## config.mk

```make
export PLATFORM = ihp-sg13g2
export DESIGN_NAME = fetch_unit
export DESIGN_NICKNAME = d
export VERILOG_FILES = /design/src/rtl/fetch_pkg.sv /design/src/rtl/fetch_fifo.sv /design/src/rtl/fetch_unit.sv
export SDC_FILE = /design/constraint.sdc
export NUM_CORES = 1
export LEC_CHECK = 0
export ABC_CLOCK_PERIOD_IN_PS = 3500
export BUFFER_PORTS_ARGS = -buffer_cell sg13g2_buf_2
export CAP_MARGIN = 20
export CELL_PAD_IN_SITES_DETAIL_PLACEMENT = 1
export CELL_PAD_IN_SITES_GLOBAL_PLACEMENT = 1
export CORE_MARGIN = 22
export CORE_UTILIZATION = 49
export DETAILED_ROUTE_END_ITERATION = 10
export GPL_TIMING_DRIVEN = 0
export PLACE_DENSITY = 0.86
export RECOVER_POWER = 25
export SYNTH_ARGS = -nofsm -noshare
export SYNTH_HDL_FRONTEND = slang
export SYNTH_SLANG_ARGS = --single-unit
```

## constraint.sdc

```tcl
create_clock -name clk -period 3.5 [get_ports clk]
set_input_delay 0.875 -clock clk [delete_from_list [all_inputs] [get_ports clk]]
set_output_delay 0.875 -clock clk [all_outputs]
set_load 0.1 [all_outputs]
```

## src/rtl/fetch_pkg.sv

```systemverilog
// ---------------------------------------------------------------------------
// fetch_pkg
// Shared definitions for the instruction fetch unit: default PC width,
// instruction width, output buffer depth and the fetch control state type.
// ---------------------------------------------------------------------------
package fetch_pkg;

  localparam int DEF_PC_W  = 14;  // word-address width of the PC
  localparam int INST_W    = 32;  // instruction word width
  localparam int DEF_DEPTH = 2;   // output buffer entries

  typedef enum logic [1:0] {
    IDLE   = 2'd0,
    RUN    = 2'd1,
    HALTED = 2'd2
  } fetch_state_t;

endpackage

```

## src/rtl/fetch_fifo.sv

```systemverilog
// ---------------------------------------------------------------------------
// fetch_fifo
// Small FIFO holding fetched {inst, inst_pc} entries in program order.
// Ports:
//   clk, rst_n   clock, synchronous active-low reset
//   i_push       write i_data (ignored when full without a same-cycle pop)
//   i_pop        consume the head entry (ignored when empty)
//   i_flush      empty the FIFO; wins over push and pop
//   i_data       entry to write
//   o_data       head entry, zero when empty
//   o_valid      FIFO non-empty
//   o_count      number of valid entries
// ---------------------------------------------------------------------------
module fetch_fifo #(
  parameter  int W     = 46,
  parameter  int DEPTH = 2,
  localparam int CNT_W = $clog2(DEPTH + 1),
  localparam int PTR_W = (DEPTH > 1) ? $clog2(DEPTH) : 1
) (
  input  logic             clk,
  input  logic             rst_n,
  input  logic             i_push,
  input  logic             i_pop,
  input  logic             i_flush,
  input  logic [W-1:0]     i_data,
  output logic [W-1:0]     o_data,
  output logic             o_valid,
  output logic [CNT_W-1:0] o_count
);

  logic [W-1:0]     r_mem [DEPTH];
  logic [PTR_W-1:0] r_rd_ptr;
  logic [PTR_W-1:0] r_wr_ptr;
  logic [CNT_W-1:0] r_count;
  logic             w_push;
  logic             w_pop;

  function automatic logic [PTR_W-1:0] ptr_inc(input logic [PTR_W-1:0] p);
    return (p == PTR_W'(DEPTH - 1)) ? '0 : p + PTR_W'(1);
  endfunction

  assign w_pop  = i_pop & (r_count != '0);
  assign w_push = i_push & ((r_count != CNT_W'(DEPTH)) | w_pop);

  // NOTE: state registers use non-blocking assignments so every flop samples
  // pre-edge values regardless of the order processes are evaluated in.
  always_ff @(posedge clk) begin
    if (!rst_n || i_flush) begin
      r_rd_ptr <= '0;
      r_wr_ptr <= '0;
      r_count  <= '0;
    end else begin
      if (w_push) r_wr_ptr <= ptr_inc(r_wr_ptr);
      if (w_pop)  r_rd_ptr <= ptr_inc(r_rd_ptr);
      case ({w_push, w_pop})
        2'b10:   r_count <= r_count + CNT_W'(1);
        2'b01:   r_count <= r_count - CNT_W'(1);
        default: r_count <= r_count;
      endcase
    end
  end

  // NOTE: the storage array is deliberately not reset; an entry is only ever
  // read after a push has written it, and the output is zeroed when empty.
  always_ff @(posedge clk) begin
    if (w_push && !i_flush) r_mem[r_wr_ptr] <= i_data;
  end

  assign o_valid = (r_count != '0);
  assign o_data  = o_valid ? r_mem[r_rd_ptr] : '0;
  assign o_count = r_count;

endmodule

```

## src/rtl/fetch_unit.sv

```systemverilog
// ---------------------------------------------------------------------------
// fetch_unit
// Instruction fetch front end: owns the PC, issues one-cycle-latency reads to
// instruction memory, and buffers responses for decode. A redirect loads a
// new PC, flips the epoch bit and flushes the buffer so that no response
// fetched down the old path is ever delivered.
// Ports:
//   clk, rst_n           clock, synchronous active-low reset
//   new_pc, redirect     redirect target and strobe (wins over fetch)
//   halt                 stop issuing fetches; buffered data still drains
//   pc                   current fetch PC
//   imem_req, imem_addr  instruction memory read strobe and word address
//   imem_rdata           read data, valid the cycle after imem_req
//   inst_valid/ready     handshake with decode
//   inst, inst_pc        head instruction and its word address
// ---------------------------------------------------------------------------
module fetch_unit
  import fetch_pkg::*;
#(
  parameter int PC_W  = DEF_PC_W,
  parameter int DEPTH = DEF_DEPTH
) (
  input  logic              clk,
  input  logic              rst_n,
  input  logic [PC_W-1:0]   new_pc,
  input  logic              redirect,
  input  logic              halt,
  output logic [PC_W-1:0]   pc,
  output logic              imem_req,
  output logic [PC_W-1:0]   imem_addr,
  input  logic [INST_W-1:0] imem_rdata,
  output logic              inst_valid,
  input  logic              inst_ready,
  output logic [INST_W-1:0] inst,
  output logic [PC_W-1:0]   inst_pc
);

  localparam int CNT_W = $clog2(DEPTH + 1);
  localparam int OCC_W = CNT_W + 1;
  localparam int ENT_W = INST_W + PC_W;

  fetch_state_t r_state;
  fetch_state_t w_state_nxt;

  logic [PC_W-1:0]  r_pc;
  logic             r_epoch;
  logic             r_inflight;
  logic [PC_W-1:0]  r_inflight_pc;
  logic             r_inflight_epoch;

  logic             w_fetch;
  logic             w_pop;
  logic             w_push;
  logic             w_room;
  logic [OCC_W-1:0] w_occ;
  logic [CNT_W-1:0] w_count;
  logic [ENT_W-1:0] w_head;

  // Slots committed = buffered + in flight, less the entry leaving this
  // cycle; this lets a full-rate stream issue every cycle with DEPTH=2.
  assign w_pop  = inst_valid & inst_ready;
  assign w_occ  = {1'b0, w_count} + OCC_W'(r_inflight) - OCC_W'(w_pop);
  assign w_room = (w_occ < OCC_W'(DEPTH));

  always_ff @(posedge clk) begin
    if (!rst_n) r_state <= IDLE;
    else        r_state <= w_state_nxt;
  end

  // NOTE: every always_comb output gets a default first so no path leaves it
  // unassigned, which would otherwise infer a latch.
  always_comb begin
    w_state_nxt = r_state;
    w_fetch     = 1'b0;
    case (r_state)
      IDLE:    w_state_nxt = RUN;
      RUN: begin
        w_fetch = ~halt & ~redirect & w_room;
        if (halt) w_state_nxt = HALTED;
      end
      HALTED:  if (!halt) w_state_nxt = RUN;
      default: w_state_nxt = IDLE;
    endcase
  end

  always_ff @(posedge clk) begin
    if (!rst_n) begin
      r_pc             <= '0;
      r_epoch          <= 1'b0;
      r_inflight       <= 1'b0;
      r_inflight_pc    <= '0;
      r_inflight_epoch <= 1'b0;
    end else begin
      if (redirect)     r_pc <= new_pc;
      else if (w_fetch) r_pc <= r_pc + PC_W'(1);
      if (redirect)     r_epoch <= ~r_epoch;
      r_inflight <= w_fetch;
      if (w_fetch) begin
        r_inflight_pc    <= r_pc;
        r_inflight_epoch <= r_epoch;
      end
    end
  end

  // A response is kept only if it was fetched in the current epoch and no
  // flush is happening in the cycle it arrives.
  assign w_push = r_inflight & (r_inflight_epoch == r_epoch) & ~redirect;

  fetch_fifo #(
    .W     (ENT_W),
    .DEPTH (DEPTH)
  ) u_fifo (
    .clk     (clk),
    .rst_n   (rst_n),
    .i_push  (w_push),
    .i_pop   (w_pop),
    .i_flush (redirect),
    .i_data  ({imem_rdata, r_inflight_pc}),
    .o_data  (w_head),
    .o_valid (inst_valid),
    .o_count (w_count)
  );

  assign pc        = r_pc;
  assign imem_req  = w_fetch;
  assign imem_addr = r_pc;
  assign inst      = w_head[ENT_W-1:PC_W];
  assign inst_pc   = w_head[PC_W-1:0];

endmodule

```

## ihp-sg13g2_excerpts/config.mk

```make
# Some lines of ihp-sg13g2/config.mk
# A value set with ?= is a default, which the design's own settings replace.
export DONT_USE_CELLS += \
sg13g2_lgcp_1 \
sg13g2_sighold \
sg13g2_slgcp_1 \
sg13g2_dfrbp_2
export MIN_ROUTING_LAYER    ?= Metal2
export MAX_ROUTING_LAYER    ?= Metal5
```

## ihp-sg13g2_excerpts/tech.lef

```lef
# Some lines of ihp-sg13g2/lef/sg13g2_tech.lef
LAYER Metal2
  TYPE ROUTING ;
  DIRECTION VERTICAL ;
  PITCH 0.48 ;
  WIDTH 0.20 ;
END Metal2
LAYER Metal3
  TYPE ROUTING ;
  DIRECTION HORIZONTAL ;
  PITCH 0.42 ;
  WIDTH 0.20 ;
END Metal3
LAYER Metal4
  TYPE ROUTING ;
  DIRECTION VERTICAL ;
  PITCH 0.48 ;
  WIDTH 0.20 ;
END Metal4
LAYER Metal5
  TYPE ROUTING ;
  DIRECTION HORIZONTAL ;
  PITCH 0.42 ;
  WIDTH 0.20 ;
END Metal5
# Some lines of ihp-sg13g2/lef/sg13g2_stdcell.lef
SITE CoreSite
  CLASS CORE ;
  SIZE 0.48 BY 3.78 ;
END CoreSite
```

## ihp-sg13g2_excerpts/setRC.tcl

```tcl
# Some lines of ihp-sg13g2/setRC.tcl
# kohm/um and pF/um, for estimates until the routed wires are extracted.
set_layer_rc -layer Metal2 -resistance 2.53519E-03 -capacitance 1.69121E-04
set_layer_rc -layer Metal3 -resistance 1.54329E-03 -capacitance 1.82832E-04
set_layer_rc -layer Metal4 -resistance 6.31424E-04 -capacitance 1.66454E-04
set_layer_rc -layer Metal5 -resistance 6.84051E-04 -capacitance 8.57431E-05
set_wire_rc -signal -resistance 2.07259E-03 -capacitance 1.73072E-04
set_wire_rc -clock -resistance 2.48603E-03 -capacitance 1.44812E-04
```

## ihp-sg13g2_excerpts/cells.lib

```liberty
/* Parts of the Liberty data used for synthesis and timing (excerpt, values as in the source). It
   holds, for a selection of cell families, the type with the most total area after synthesis of run
   1. Some cells of the worst setup path after synthesis of run 1 are included. Some of that path's
   arcs have their delay table, with only the index points near the path's slews and loads. Where
   several tables fit an arc's edges, the slowest sets its delay; tables that set no delay on this
   path are left out. The other tables are samples, cut to their first index points. Other cells,
   attributes and tables are omitted. */
/* ihp-sg13g2/lib/sg13g2_stdcell_typ_1p20V_25C.lib */
library (sg13g2_stdcell_typ_1p20V_25C) {
  delay_model : table_lookup;
  capacitive_load_unit (1,pf);
  leakage_power_unit : "1pW";
  time_unit : "1ns";
  voltage_unit : "1V";
  nom_temperature : 25;
  nom_voltage : 1.2;
  operating_conditions (sg13g2_stdcell_typ_1p20V_25C) {
    process : 1;
    temperature : 25;
    voltage : 1.2;
  }
  power_lut_template (POWER_7x7ds1) {
    variable_1 : input_transition_time;
    variable_2 : total_output_net_capacitance;
  }
  lu_table_template (TIMING_DELAY_7x7ds1) {
    variable_1 : input_net_transition;
    variable_2 : total_output_net_capacitance;
  }
  power_lut_template (passive_POWER_7x1ds1) {
    variable_1 : input_transition_time;
  }
  cell (sg13g2_a21o_1) {
    area : 12.7008;
    pin (X) {
      direction : "output";
      function : "((A1*A2)+B1)";
      timing () {
        related_pin : "A2";
        timing_sense : positive_unate;
        timing_type : combinational;
        when : "!B1";
        cell_rise (TIMING_DELAY_7x7ds1) {
          index_1 ("0.0186, 0.0966, 0.174");
          index_2 ("0.001, 0.0234");
          values ( \
            "0.0846909, 0.155278", \
            "0.117911, 0.188922", \
            "0.142171, 0.214277" \
          );
        }
      }
    }
    pin (A1) {
      direction : "input";
      capacitance : 0.00271758;
      rise_capacitance : 0.00270998;
      fall_capacitance : 0.00272519;
    }
    pin (A2) {
      direction : "input";
      capacitance : 0.00280734;
      rise_capacitance : 0.00285139;
      fall_capacitance : 0.00276328;
    }
    pin (B1) {
      direction : "input";
      capacitance : 0.00263163;
      rise_capacitance : 0.00269596;
      fall_capacitance : 0.00256731;
    }
  }
  cell (sg13g2_a21oi_1) {
    area : 9.072;
    cell_leakage_power : 114.477;
    pin (Y) {
      direction : "output";
      function : "!((A1*A2)+B1)";
    }
    pin (A1) {
      direction : "input";
      capacitance : 0.00301392;
      rise_capacitance : 0.00298592;
      fall_capacitance : 0.00304192;
    }
    pin (A2) {
      direction : "input";
      capacitance : 0.00304949;
      rise_capacitance : 0.00309582;
      fall_capacitance : 0.00300316;
    }
    pin (B1) {
      direction : "input";
      capacitance : 0.00287829;
      rise_capacitance : 0.0029488;
      fall_capacitance : 0.00280779;
    }
  }
  cell (sg13g2_buf_8) {
    area : 23.5872;
    pin (X) {
      direction : "output";
      function : "A";
      timing () {
        related_pin : "A";
        timing_sense : positive_unate;
        timing_type : combinational;
        cell_fall (TIMING_DELAY_7x7ds1) {
          index_1 ("0.0186, 0.0966");
          index_2 ("0.001, 0.1872, 0.312");
          values ( \
            "0.0630408, 0.128584, 0.164302", \
            "0.100198, 0.166951, 0.202729" \
          );
        }
      }
    }
    pin (A) {
      direction : "input";
      capacitance : 0.00856578;
      rise_capacitance : 0.00870885;
      fall_capacitance : 0.00842272;
    }
  }
  cell (sg13g2_dfrbpq_1) {
    area : 48.9888;
    cell_leakage_power : 510.516;
    pin (Q) {
      direction : "output";
      function : "IQ";
    }
    pin (CLK) {
      direction : "input";
      capacitance : 0.00276968;
      rise_capacitance : 0.00296935;
      fall_capacitance : 0.00253673;
      internal_power () {
        rise_power (passive_POWER_7x1ds1) {
          index_1 ("0.0186, 0.0966");
          values ( \
            "0.0110468, 0.0106605" \
          );
        }
      }
    }
    pin (D) {
      direction : "input";
      capacitance : 0.00141962;
      rise_capacitance : 0.00140953;
      fall_capacitance : 0.00142972;
    }
    pin (RESET_B) {
      direction : "input";
      capacitance : 0.00508666;
      rise_capacitance : 0.00509659;
      fall_capacitance : 0.00507838;
    }
    ff (IQ,IQN) {
      clear : "RESET_B'";
      clocked_on : "CLK";
      next_state : "D";
    }
  }
  cell (sg13g2_inv_1) {
    area : 5.4432;
    pin (Y) {
      direction : "output";
      function : "!(A)";
      timing () {
        related_pin : "A";
        timing_sense : negative_unate;
        timing_type : combinational;
        cell_rise (TIMING_DELAY_7x7ds1) {
          index_1 ("0.0186, 0.0966");
          index_2 ("0.0648, 0.108");
          values ( \
            "0.199515, 0.318905", \
            "0.243951, 0.363448" \
          );
        }
      }
    }
    pin (A) {
      direction : "input";
      capacitance : 0.00286745;
      rise_capacitance : 0.0029192;
      fall_capacitance : 0.00281571;
    }
  }
  cell (sg13g2_mux2_1) {
    area : 18.144;
    cell_leakage_power : 246.339;
    pin (X) {
      direction : "output";
      function : "(!S*A0)+(S*A1)";
      internal_power () {
        related_pin : "S";
        rise_power (POWER_7x7ds1) {
          index_1 ("0.0186, 0.0966");
          index_2 ("0.001, 0.0234, 0.039");
          values ( \
            "0.00907677, 0.00945737, 0.00948487", \
            "0.00898543, 0.00934673, 0.00940513" \
          );
        }
      }
    }
    pin (A0) {
      direction : "input";
      capacitance : 0.00278055;
      rise_capacitance : 0.00282301;
      fall_capacitance : 0.00273808;
    }
    pin (A1) {
      direction : "input";
      capacitance : 0.00288461;
      rise_capacitance : 0.0029269;
      fall_capacitance : 0.00284232;
    }
    pin (S) {
      direction : "input";
      capacitance : 0.00505031;
      rise_capacitance : 0.00509659;
      fall_capacitance : 0.00500403;
    }
  }
  cell (sg13g2_nand2b_1) {
    area : 9.072;
    cell_leakage_power : 128.618;
    pin (Y) {
      direction : "output";
      function : "!(!A_N*B)";
    }
    pin (A_N) {
      direction : "input";
      capacitance : 0.00224218;
      rise_capacitance : 0.0022721;
      fall_capacitance : 0.00221226;
    }
    pin (B) {
      direction : "input";
      capacitance : 0.00302537;
      rise_capacitance : 0.00314371;
      fall_capacitance : 0.00290704;
    }
  }
  cell (sg13g2_nand3_1) {
    area : 9.072;
    pin (Y) {
      direction : "output";
      function : "!(A*B*C)";
      timing () {
        related_pin : "C";
        timing_sense : negative_unate;
        timing_type : combinational;
        cell_fall (TIMING_DELAY_7x7ds1) {
          index_1 ("0.0186, 0.0966");
          index_2 ("0.001, 0.0234, 0.039");
          values ( \
            "0.0571511, 0.192513, 0.285443", \
            "0.0828929, 0.223763, 0.317191" \
          );
        }
      }
    }
    pin (A) {
      direction : "input";
      capacitance : 0.00287977;
      rise_capacitance : 0.00291574;
      fall_capacitance : 0.0028438;
    }
    pin (B) {
      direction : "input";
      capacitance : 0.00300949;
      rise_capacitance : 0.00311491;
      fall_capacitance : 0.00290407;
    }
    pin (C) {
      direction : "input";
      capacitance : 0.00297917;
      rise_capacitance : 0.00310025;
      fall_capacitance : 0.00285809;
    }
  }
  cell (sg13g2_nor2b_2) {
    area : 12.7008;
    pin (Y) {
      direction : "output";
      function : "!(A+!B_N)";
      timing () {
        related_pin : "B_N";
        timing_sense : positive_unate;
        timing_type : combinational;
        cell_rise (TIMING_DELAY_7x7ds1) {
          index_1 ("0.0186, 0.0966");
          index_2 ("0.001, 0.0468, 0.078");
          values ( \
            "0.0785573, 0.213982, 0.30378", \
            "0.116584, 0.252127, 0.34221" \
          );
        }
      }
    }
    pin (A) {
      direction : "input";
      capacitance : 0.00567165;
      rise_capacitance : 0.00582798;
      fall_capacitance : 0.00551533;
    }
    pin (B_N) {
      direction : "input";
      capacitance : 0.00268047;
      rise_capacitance : 0.00272502;
      fall_capacitance : 0.00263592;
    }
  }
}
```

; ---- After elaboration in Yosys (flattened, before gate mapping)
; Memory sizes are Yosys's and may differ from the RTL's. A register that Yosys moved wholly into a read port is not among the register bits.
; Cells that the tools add are included.
[totals]
regBits = 37
mem_bits_rw = 92
input_bits = 51
output_inout_bits = 76
mem_count = 1
[memory_table]
columns = memory, depth, word_bits, read_ports, rd_ports_with_merged_regs, wr, line
row1 = u_fifo.r_mem, 2, 46, 1, 1, 1, fetch_fifo.sv:31  ; logic [W-1:0] r_mem [DEPTH];
[op_classes]
addsub = 7
magnitude_cmp = 1
n_eq_ne = 8
mux = 14
bitwise = 11
n_reduce_logical = 9
[ops]
columns = cell, n
row1 = 46-bit 2-to-1 mux, 1
row2 = 14-bit 2-to-1 mux, 2
row3 = 14-bit by 1-bit adder with 14-bit output (second input constant), 1
row4 = 1-bit AND, 7
row5 = 1-bit 2-to-1 mux, 7
row6 = 2-bit != test (second input constant), 3
row7 = 2-bit one-hot mux with 3 select lines, 1
row8 = 2-bit nonzero test, 3
row9 = 2-bit by 1-bit equality test with 1-bit output (second input constant), 2
row10 = 2-bit equality test (second input constant), 2
row11 = 2-bit 2-to-1 mux, 2
row12 = 2-bit one-hot mux with 2 select lines, 1
row13 = 2-bit by 1-bit adder with 3-bit output, 1
row14 = 3-bit by 2-bit less-than comparator with 1-bit output (second input constant), 1
row15 = 1-bit inverter, 3
row16 = 3-bit by 1-bit subtractor with 3-bit output, 1
row17 = 1-bit adder (second input constant), 2
row18 = 2-bit by 1-bit adder with 2-bit output (second input constant), 1
row19 = 1-bit logical NOT, 2
row20 = 2-bit logical NOT, 1
row21 = 2-bit AND reduction, 1
row22 = 2-bit by 1-bit subtractor with 2-bit output (second input constant), 1
row23 = 1-bit equality test, 1
row24 = 1-bit logical AND, 1
row25 = other kinds (2), 2

; ---- Depth between registers and ports, before layout
; Gate-level depths: netlist of run 1.
[logic_depth]
word_depth = 8
mapped_depth = 9

; ---- By module
; From an unflattened synthesis of run 1, not the netlist that was laid out.
[hier_totals]
cells_unflattened = 610
hier_area_um2 = 11769.9
[by_module_without_submodules]
columns = mod, instances, cells_per_inst, area_each_um2, seq_area_each_um2
row1 = fetch_fifo, 1, 379, 8335.4, 4751.9
row2 = fetch_unit, 1, 231, 3434.5, 1616.6

; ---- Worst setup path before layout of run 1
; Ideal clock, no wire load.
[synth_timing]
path_type = input to output
startpoint = input port inst_ready
endpoint = output port imem_req
arrival_ns = 1.813
required_time_ns = 2.625
path_slack_ns = 0.812
cell_stages = 8
n_path_buf = 4
cell_sequence = buf_8 nor2b_2 a21o_1 buf_8 nand3_1 buf_4 buf_8 inv_1
[synth_between]
elab_chain_len = 5
[synth_rtl]
columns = item, line
row1 = from (decl), fetch_unit.sv:33  ; input logic inst_ready,
row2 = 1-bit AND, fetch_unit.sv:61  ; assign w_pop = inst_valid & inst_ready;
row3 = 3-bit by 1-bit subtractor with 3-bit output, fetch_unit.sv:62  ; assign w_occ = {1'b0, w_count} + OCC_W'(r_inflight) - OCC_W'(w_pop);
row4 = 3-bit by 2-bit less-than comparator with 1-bit output, fetch_unit.sv:63  ; assign w_room = (w_occ < OCC_W'(DEPTH));
row5 = 1-bit AND, fetch_unit.sv:78  ; w_fetch = ~halt & ~redirect & w_room;
row6 = 1-bit 2-to-1 mux, fetch_unit.sv:75  ; case (r_state)
row7 = to (decl), fetch_unit.sv:29  ; output logic imem_req,
; No other way between the ends.

; ---- Worst setup path after layout of run 1
[layout_timing]
startpoint = input port halt
endpoint = output port imem_req
[layout_between]
elab_chain_len = 4
[layout_rtl]
columns = item, line
row1 = from (decl), fetch_unit.sv:27  ; input logic halt,
row2 = 1-bit inverter, fetch_unit.sv:78
row3 = 1-bit AND (2 in a row), fetch_unit.sv:78
row4 = 1-bit 2-to-1 mux, fetch_unit.sv:75
; No other way between the ends.

; ---- Cells and area after synthesis of run 1, for the excerpt's cell types
[synth_cell_usage]
columns = lib_cell, n, total_area_um2
row1 = dfrbpq_1, 130, 6368.5
row2 = mux2_1, 109, 1977.7
row3 = a21oi_1, 63, 571.5
row4 = nand2b_1, 46, 417.3
row5 = buf_8, 13, 306.6
row6 = nand3_1, 9, 81.6
row7 = inv_1, 7, 38.1
row8 = a21o_1, 1, 12.7
row9 = nor2b_2, 1, 12.7
row10 = types not in the excerpt (19), 189, 1718.2
row11 = total, 568, 11505.1

; ---- Worst setup path after synthesis of run 1, arc by arc
; Ideal clock, no wire load.
[synth_path_start]
path_type = input to output
input_arrival_ns = 0.8750
[synth_path_arcs]
columns = lib_cell, pins, edge_in_out, input_transition_ns, fanout, output_load_pF, cell_delay_ns
row1 = buf_8, A->X, rise->rise, 0.0000, 8, 0.0256, 0.0565
row2 = nor2b_2, B_N->Y, rise->rise, 0.0254, 2, 0.0060, 0.0965
row3 = a21o_1, A2->X, rise->rise, 0.0454, 1, 0.0087, 0.1204
row4 = buf_8, A->X, rise->rise, 0.0504, 10, 0.0312, 0.0832
row5 = nand3_1, C->Y, rise->fall, 0.0303, 1, 0.0036, 0.0765
row6 = buf_4, A->X, fall->fall, 0.0572, 7, 0.0384, 0.1071
row7 = buf_8, A->X, fall->fall, 0.0446, 10, 0.0478, 0.0920
row8 = inv_1, A->Y, fall->rise, 0.0340, 1, 0.1000, 0.3056
[synth_path_end]
arrival_ns = 1.8128
required_time_ns = 2.6250
path_slack_ns = 0.8122

==> impl_results.md, run 1 <==
- Pins Over Slew Limit: 0
- Fmax: between 0.3 and 0.4 GHz
- Final #Nets: between 900 and 1000
- Tap cells: 0
- Vias in the first global route: 5526
- Metal3 wire length: 10.7 mm
- CTS clock-pin slew for the worst setup and hold paths: roughly 0.02 ns
- Avg WL per Cell: roughly 31 µm
- # setup viols final: 0
- Grt ovf: 0
- Main synth FF type: dfrbpq_1
- Post-CTS resize count: 0
- Least-Margin Pin Slew: about 0.43 ns
- Initial DRC count: 282
- Cells after Synth: around 570
- TritonCTS Buffers: between 40 and 50
- Hold WC Path Type: flop to flop
- CP required: approximately 2.6 ns
- Routed Antenna Nets: 0
- Full die area: a little under 40000 µm²
- Metal4 routed WL: around 590 µm
- Critical path data arrival time: around 2.3 ns
- Core ar.: around 23000 µm²
- Critical path peak fanout: 8
- Post-Route Setup TNS: 0 ns
- Hold Buf Count CTS: 0
- Number of synthesized register bits: 130
- Initial antenna violation count: 0
- Worst setup EP type: output pin
- Post-route cell area: 15200 µm²
- Leak pwr: a little over 500 nW
- Failing checks: max-fanout violations
- Max transition margin: roughly 83%
- Io pins: around 130
- WS Path Type: primary input to output pin
- Metal2 Wirelength: 16.5 mm
- CTS H-tree lvls: 5
- Synth warn: 1
- Outcome: complete, but fails checks
- Power density cells: a little under 300 nW/µm²
- DRT Wirelength: 27.8 mm
- Crit start category: primary input
- Multiplexer share of the synthesized area: approximately 17%
- Max Cap Viol: 0
- Compound-Gate Fraction of Synth Area: approximately 6.4%
- DRT Pass-1 Iters: 4
- Max-fanout violation count: 1
- Part of the Yosys area used for sequential elements: about 55%
- Unrepaired setup endpoints after global routing: no
- Gr usage total: 9.68%
- Tmin final: approximately 3.2 ns
- Vias: a little over 5000
- Cell variety after synth: 28
- Post-DP HPWL: slightly above 20 mm
- Final critical-path share of the clock period: 90.4%
- Die Ht: 197 µm
- XOR/XNOR Fraction of Synth Area: about 2.3%
- Pin count of the biggest net entering global routing: 17
- Clock tree buffer depth: 3
- Clock Sinks: 130
- Layout cell share with drive strength beyond 1: 19.2%
- Routability congestion estimate: about 0.57
- Largest family of logic cells by synthesized area: multiplexers
- Pre-CTS setup slack: around 0.37 ns
- Num rows: 40
- Post CTS Setup Buffer Count: 0
- Peak supply drop: ~3.8 mV
- Synthesized area: around 12000 µm²
- Simple-Gate Fraction of Synth Area: 12.5%
- Port Buffer Count: between 100 and 150
- Mean post-synth cell area: between 20 and 25 µm²
- P&R area growth vs syn: 32.4%
- Setup ws final: between 0.3 and 0.4 ns
- Clock Latency Late Sink: roughly 0.37 ns
- N_diodes: 0
- Most common cell in the netlist: dfrbpq_1
- Placed cell area: between 10000 and 15000 µm²
- Clk root buf: buf_8
- Synth cell count leaders: 130 x dfrbpq_1, 109 x mux2_1, 63 x a21oi_1, 51 x nand2_1, 46 x nand2b_1
- Starting density of the core: 49.7%
- Number of remaining DRC errors: 0
- Final hold vios: 0
- First-pass GRT wire length: 42.1 mm
- Yosys top cell by area: dfrbpq_1
- Post-synth top area share: a little under three fifths
- CTS tree: built
- Layout Skew: between 0.004 and 0.005 ns
- Top cells by area, synth: dfrbpq_1 55%, mux2_1 17%, a21oi_1 5.0%, nand2b_1 3.6%, nand2_1 3.2%
- Die X: 197 µm
- Post-Route Utilization: 65.8%
- Vias/cell: around 5.6
-- area by class of cell --
cell class / count / area, µm²
tie: 130 / 943
buffer: 58 / 613
fill: 1458 / 7920
inverter: 7 / 38.1
clock buffer: 49 / 1500
multi-input combinational: 372 / 4410
sequential: 130 / 6370
timing repair buffer: 158 / 1350
clock inverter: 2 / 10.9
-- report_power, final --
part	internal [mW]	total, mW	switching, mW
Sequential	2.16	2.21	0.0486
Clock	1.35	1.92	0.566
Combinational	0.111	0.291	0.179
Total	3.63	4.42	0.794
-- cell usage in the layout, fill, tap and decap left out, types with 2 or more instances in the layout --
master and count:
dfrbpq_1 130, tiehi 130, buf_2 110, mux2_1 109, buf_1 92, a21oi_1 63, nand2_1 51, nand2b_1 47
buf_8 43, and2_1 17, buf_16 16, o21ai_1 15, nor2_1 12, xor2_1 12, inv_1 9, nand3_1 9
nand4_1 8, nor3_1 7, xnor2_1 6, and3_1 5, buf_4 4, or2_1 3, and4_1 2
-- flip-flops by register name, indices dropped and copies added, names as in the netlist, named ones only --
| signal | cells |
|---|---|
| u_fifo.r_mem | 92 |
| imem_addr | 14 |
| r_inflight_pc | 14 |
| r_state | 2 |
| u_fifo.o_count | 2 |
| r_epoch | 1 |
| r_inflight | 1 |
| r_inflight_epoch | 1 |
| u_fifo.r_rd_ptr | 1 |
| u_fifo.r_wr_ptr | 1 |
-- per-stage QoR --
step	power (mW)	std cells	hold slack, ns
4_1_cts	4.43	906	0.320
5_1_grt	4.54	906	0.325
2_1_floorplan	2.43	697	0.277
6_report	4.42	906	0.314
3_3_place_gp	2.49	821	0.289
3_5_place_dp	2.51	855	0.310
-- kinds of logic (layout without fill, tap and decap cells) --
logic type                count (synthesis)  count (layout)
AOI/OAI and AO/OA                        80              80
xor gates and xnor gates                 18              18
buffers and inverters                    65             274
DFF                                     130             130
muxes                                   109             109
other                                     1             130
and+or+nand+nor                         165             165
-- critical path, cell delays in order --
cell and delay [ns]:
buf_1 0.07, nor2_1 0.12, and3_1 0.15, buf_1 0.09, buf_1 0.19, nand3_1 0.12
buf_4 0.13, buf_8 0.09, buf_1 0.17, inv_1 0.06, buf_2 0.22
-- layer usage --
layer	up-vias	share of wire (%)	track usage (%)
Metal5	-	0	0
Metal4	0	2.1	0.0690
Metal3	115	39	13.2
Metal2	2381	59	27.1
Metal1	2583	-	-
-- final timing paths --
| path | start | endpoint | slack, ns | cells after the start |
|---|---|---|---|---|
| worst max-delay path | halt | imem_req | 0.34 | 11 |
| worst min-delay path | u_fifo.r_mem[1][9]$_DFFE_PP_ | u_fifo.r_mem[1][9]$_DFFE_PP_ | 0.31 | 1 |
| worst max register to register | r_epoch$_SDFFE_PN0P_ | u_fifo.r_mem[1][16]$_DFFE_PP_ | 1.54 | 10 |
| worst min register to register | u_fifo.r_mem[1][9]$_DFFE_PP_ | u_fifo.r_mem[1][9]$_DFFE_PP_ | 0.31 | 1 |
(Power assumes the default switching activity.)
==> run 2, diff against run 1 <==
--- a/config.mk
+++ b/config.mk
@@ -10,6 +10,7 @@
 export CAP_MARGIN = 20
 export CELL_PAD_IN_SITES_DETAIL_PLACEMENT = 1
 export CELL_PAD_IN_SITES_GLOBAL_PLACEMENT = 1
+export CORE_ASPECT_RATIO = 0.8
 export CORE_MARGIN = 22
 export CORE_UTILIZATION = 49
 export DETAILED_ROUTE_END_ITERATION = 10
==> run 2 against run 1 <==
Against the previous run: clock skew increased by 0.0025 ns; the flow still finishes with violations (max-fanout violations); critical path depth unchanged; non-clock buffer count unchanged; sequential share of layout area about the same; setup slack got worse by 0.019 ns; global-route usage decreased by 0.61 points; utilization decreased by 0.30 points; maximum frequency decreased by 0.58%; first-iteration DRC count decreased by 13%; largest power group unchanged; critical path type unchanged; register-to-register slack improved by 0.08 ns; highest routed layer unchanged.
==> impl_results.md, run 2 (synthesized netlist as in run 1, its figures left out) <==
- Peak supply drop: 5.46 mV (+43%)
- Max transition margin: 82.5% (-0.30 points)
- Layout Skew: 0.00715 ns (+0.00247 ns)
- Pin count of the biggest net entering global routing: 17 (unchanged)
- Least-Margin Pin Slew: 0.439 ns (+0.00748 ns)
- Final critical-path share of the clock period: 90.9% (+0.53 points)
- Initial antenna violation count: 0 (unchanged)
- Post-route cell area: 15200 µm² (about the same)
- Max incr delay on CP: 0.22 ns (about the same)
- FF+latch area: 6370 µm² (unchanged)
- Worst setup EP type: output pin
- Clock Sinks: 130 (unchanged)
- P&R area growth vs syn: 32.4% (about the same)
- Vias: 4986 (-1.8%)
- Initial DRC count: 246 (-13%)
- CP required: 2.62 ns (about the same)
- Full die area: 39000 µm² (+0.22%)
- Hold Buf Count CTS: 0 (unchanged)
- Metal3 wire length: 11.2 mm (+4.7%)
- DRT Wirelength: 26.4 mm (-5.0%)
- Clk root buf: buf_8
- Pins Over Slew Limit: 0 (unchanged)
- Pre-CTS setup slack: 0.338 ns (-0.0299 ns)
- Tmin final: 3.18 ns (+0.0186 ns)
- TritonCTS Buffers: 49 (unchanged)
- Most frequent cells in the layout: 130 x dfrbpq_1, 130 x tiehi, 117 x buf_2, 109 x mux2_1, 86 x buf_1
- Most frequent CP cell: buf_1
- Fmax: 0.314 GHz (-0.58%)
- Tap cells: 0 (unchanged)
- CTS clock-pin slew for the worst setup and hold paths: 0.02 ns (about the same)
- First-pass GRT wire length: 40.0 mm (-5.1%)
- Clock Latency Late Sink: 0.37 ns (about the same)
- N_diodes: 0 (unchanged)
- DRT Pass-1 Iters: 4 (unchanged)
- Unrepaired setup endpoints after global routing: no
- Max Cap Viol: 0 (unchanged)
- Clock tree buffer depth: 3 (unchanged)
- Outcome: complete, but fails checks
- Critical path data arrival time: 2.31 ns (+0.02 ns)
- Max-fanout violation count: 1 (unchanged)
- Routability congestion estimate: 0.548 (-3.2%)
- Leak pwr: 518 nW (+2.9%)
- Layout cell share with drive strength beyond 1: 19.9% (+0.66 points)
- Starting density of the core: 49.5% (-0.22 points)
- Metal4 routed WL: 383 µm (-36%)
- Die X: 215 µm (+9.2%)
- # setup viols final: 0 (unchanged)
- DR top layer: Metal4
- Post-CTS resize count: 0 (unchanged)
- Gr usage total: 9.07% (-0.61 points)
- Crit start category: primary input
- Routed Antenna Nets: 0 (unchanged)
- Inst Count DP: 855 (unchanged)
- Crit-path slowest cell: buf_2
- Post-Route Setup TNS: 0 ns (unchanged)
- Max reg flops: 92 (unchanged)
- Final #Nets: 957 (unchanged)
- Die Ht: 181 µm (-8.2%)
- Vias/cell: 5.50 (-1.8%)
- Biggest register: u_fifo.r_mem
- Final std cells w/o fill: 906 (unchanged)
- Port Buffer Count: 124 (unchanged)
- Setup ws final: 0.318 ns (-0.0186 ns)
- Final hold vios: 0 (unchanged)
- Post CTS Setup Buffer Count: 0 (unchanged)
- Power density cells: 289 nW/µm² (-0.57%)
- WS Path Type: primary input to output pin
- Post-Route Utilization: 65.5% (-0.30 points)
- Worst-path cell chain: buf_1 -> nor2_1 -> and3_1 -> buf_1 -> buf_1 -> nand3_1 -> buf_4 -> buf_8 -> buf_1 -> inv_1 -> buf_2
- Num rows: 36 (-10%)
- Fill cells: 1426 (-2.2%)
- CTS H-tree lvls: 5 (unchanged)
- Vias in the first global route: 5484 (-0.76%)
- Hold WC Path Type: flop to flop
- Failing checks: max-fanout violations
- Number of remaining DRC errors: 0 (unchanged)
- Metal2 Wirelength: 14.8 mm (-10%)
- Multi-input gate area: 4410 µm² (unchanged)
- Io pins: 127 (unchanged)
- Avg WL per Cell: 29.1 µm (-5.0%)
- Placed cell area: 13800 µm² (unchanged)
- Critical path peak fanout: 8 (unchanged)
- Post-DP HPWL: 20.2 mm (about the same)
- Grt ovf: 0 (unchanged)
- CTS tree: built
- Core ar.: 23300 µm² (+0.44%)
==> run 2: final timing paths <==
kind | start | to | slack, ns | cells after the start
max | halt | imem_req | 0.32 | 11
max reg2reg | r_epoch$_SDFFE_PN0P_ | u_fifo.r_mem[1][44]$_DFFE_PP_ | 1.62 | 10
min reg2reg | u_fifo.r_wr_ptr$_SDFFE_PP0P_ | u_fifo.r_wr_ptr$_SDFFE_PP0P_ | 0.30 | 2
min | u_fifo.r_wr_ptr$_SDFFE_PP0P_ | u_fifo.r_wr_ptr$_SDFFE_PP0P_ | 0.30 | 2
==> run 2: critical path, delay by kind of cell <==
family	cells	cell delay, ns
buffers and inverters	8	1.03
and+or+nand+nor	3	0.41
==> run 2: layout make-up <==
type	instances	area share, %
Clock inverter	2	0.0715
Timing Repair Buffer	158	8.92
Sequential cell	130	41.8
Inverter	7	0.250
Clock buffer	49	9.88
Tie cell	130	6.19
Multi-Input combinational cell	372	28.9
Buffer	58	3.92
==> run 2: routing by layer <==
metal,vias up,GRT usage (%)
Metal5,-,0
Metal4,0,0.0339
Metal3,69,14.0
Metal2,2334,23.2
Metal1,2583,-
==> run 2: where the power goes <==
part	switching [mW]	internal, mW
Clock	0.542	1.35
Combinational	0.175	0.113
Sequential	0.0489	2.16
==> run 2: through the flow <==
stage	power (mW)	hold slack [ns]
after floorplan	2.43	0.277
after CTS	4.41	0.303
after global routing	4.51	0.320
after global placement	2.49	0.290
final	4.40	0.304
after detailed placement	2.51	0.297
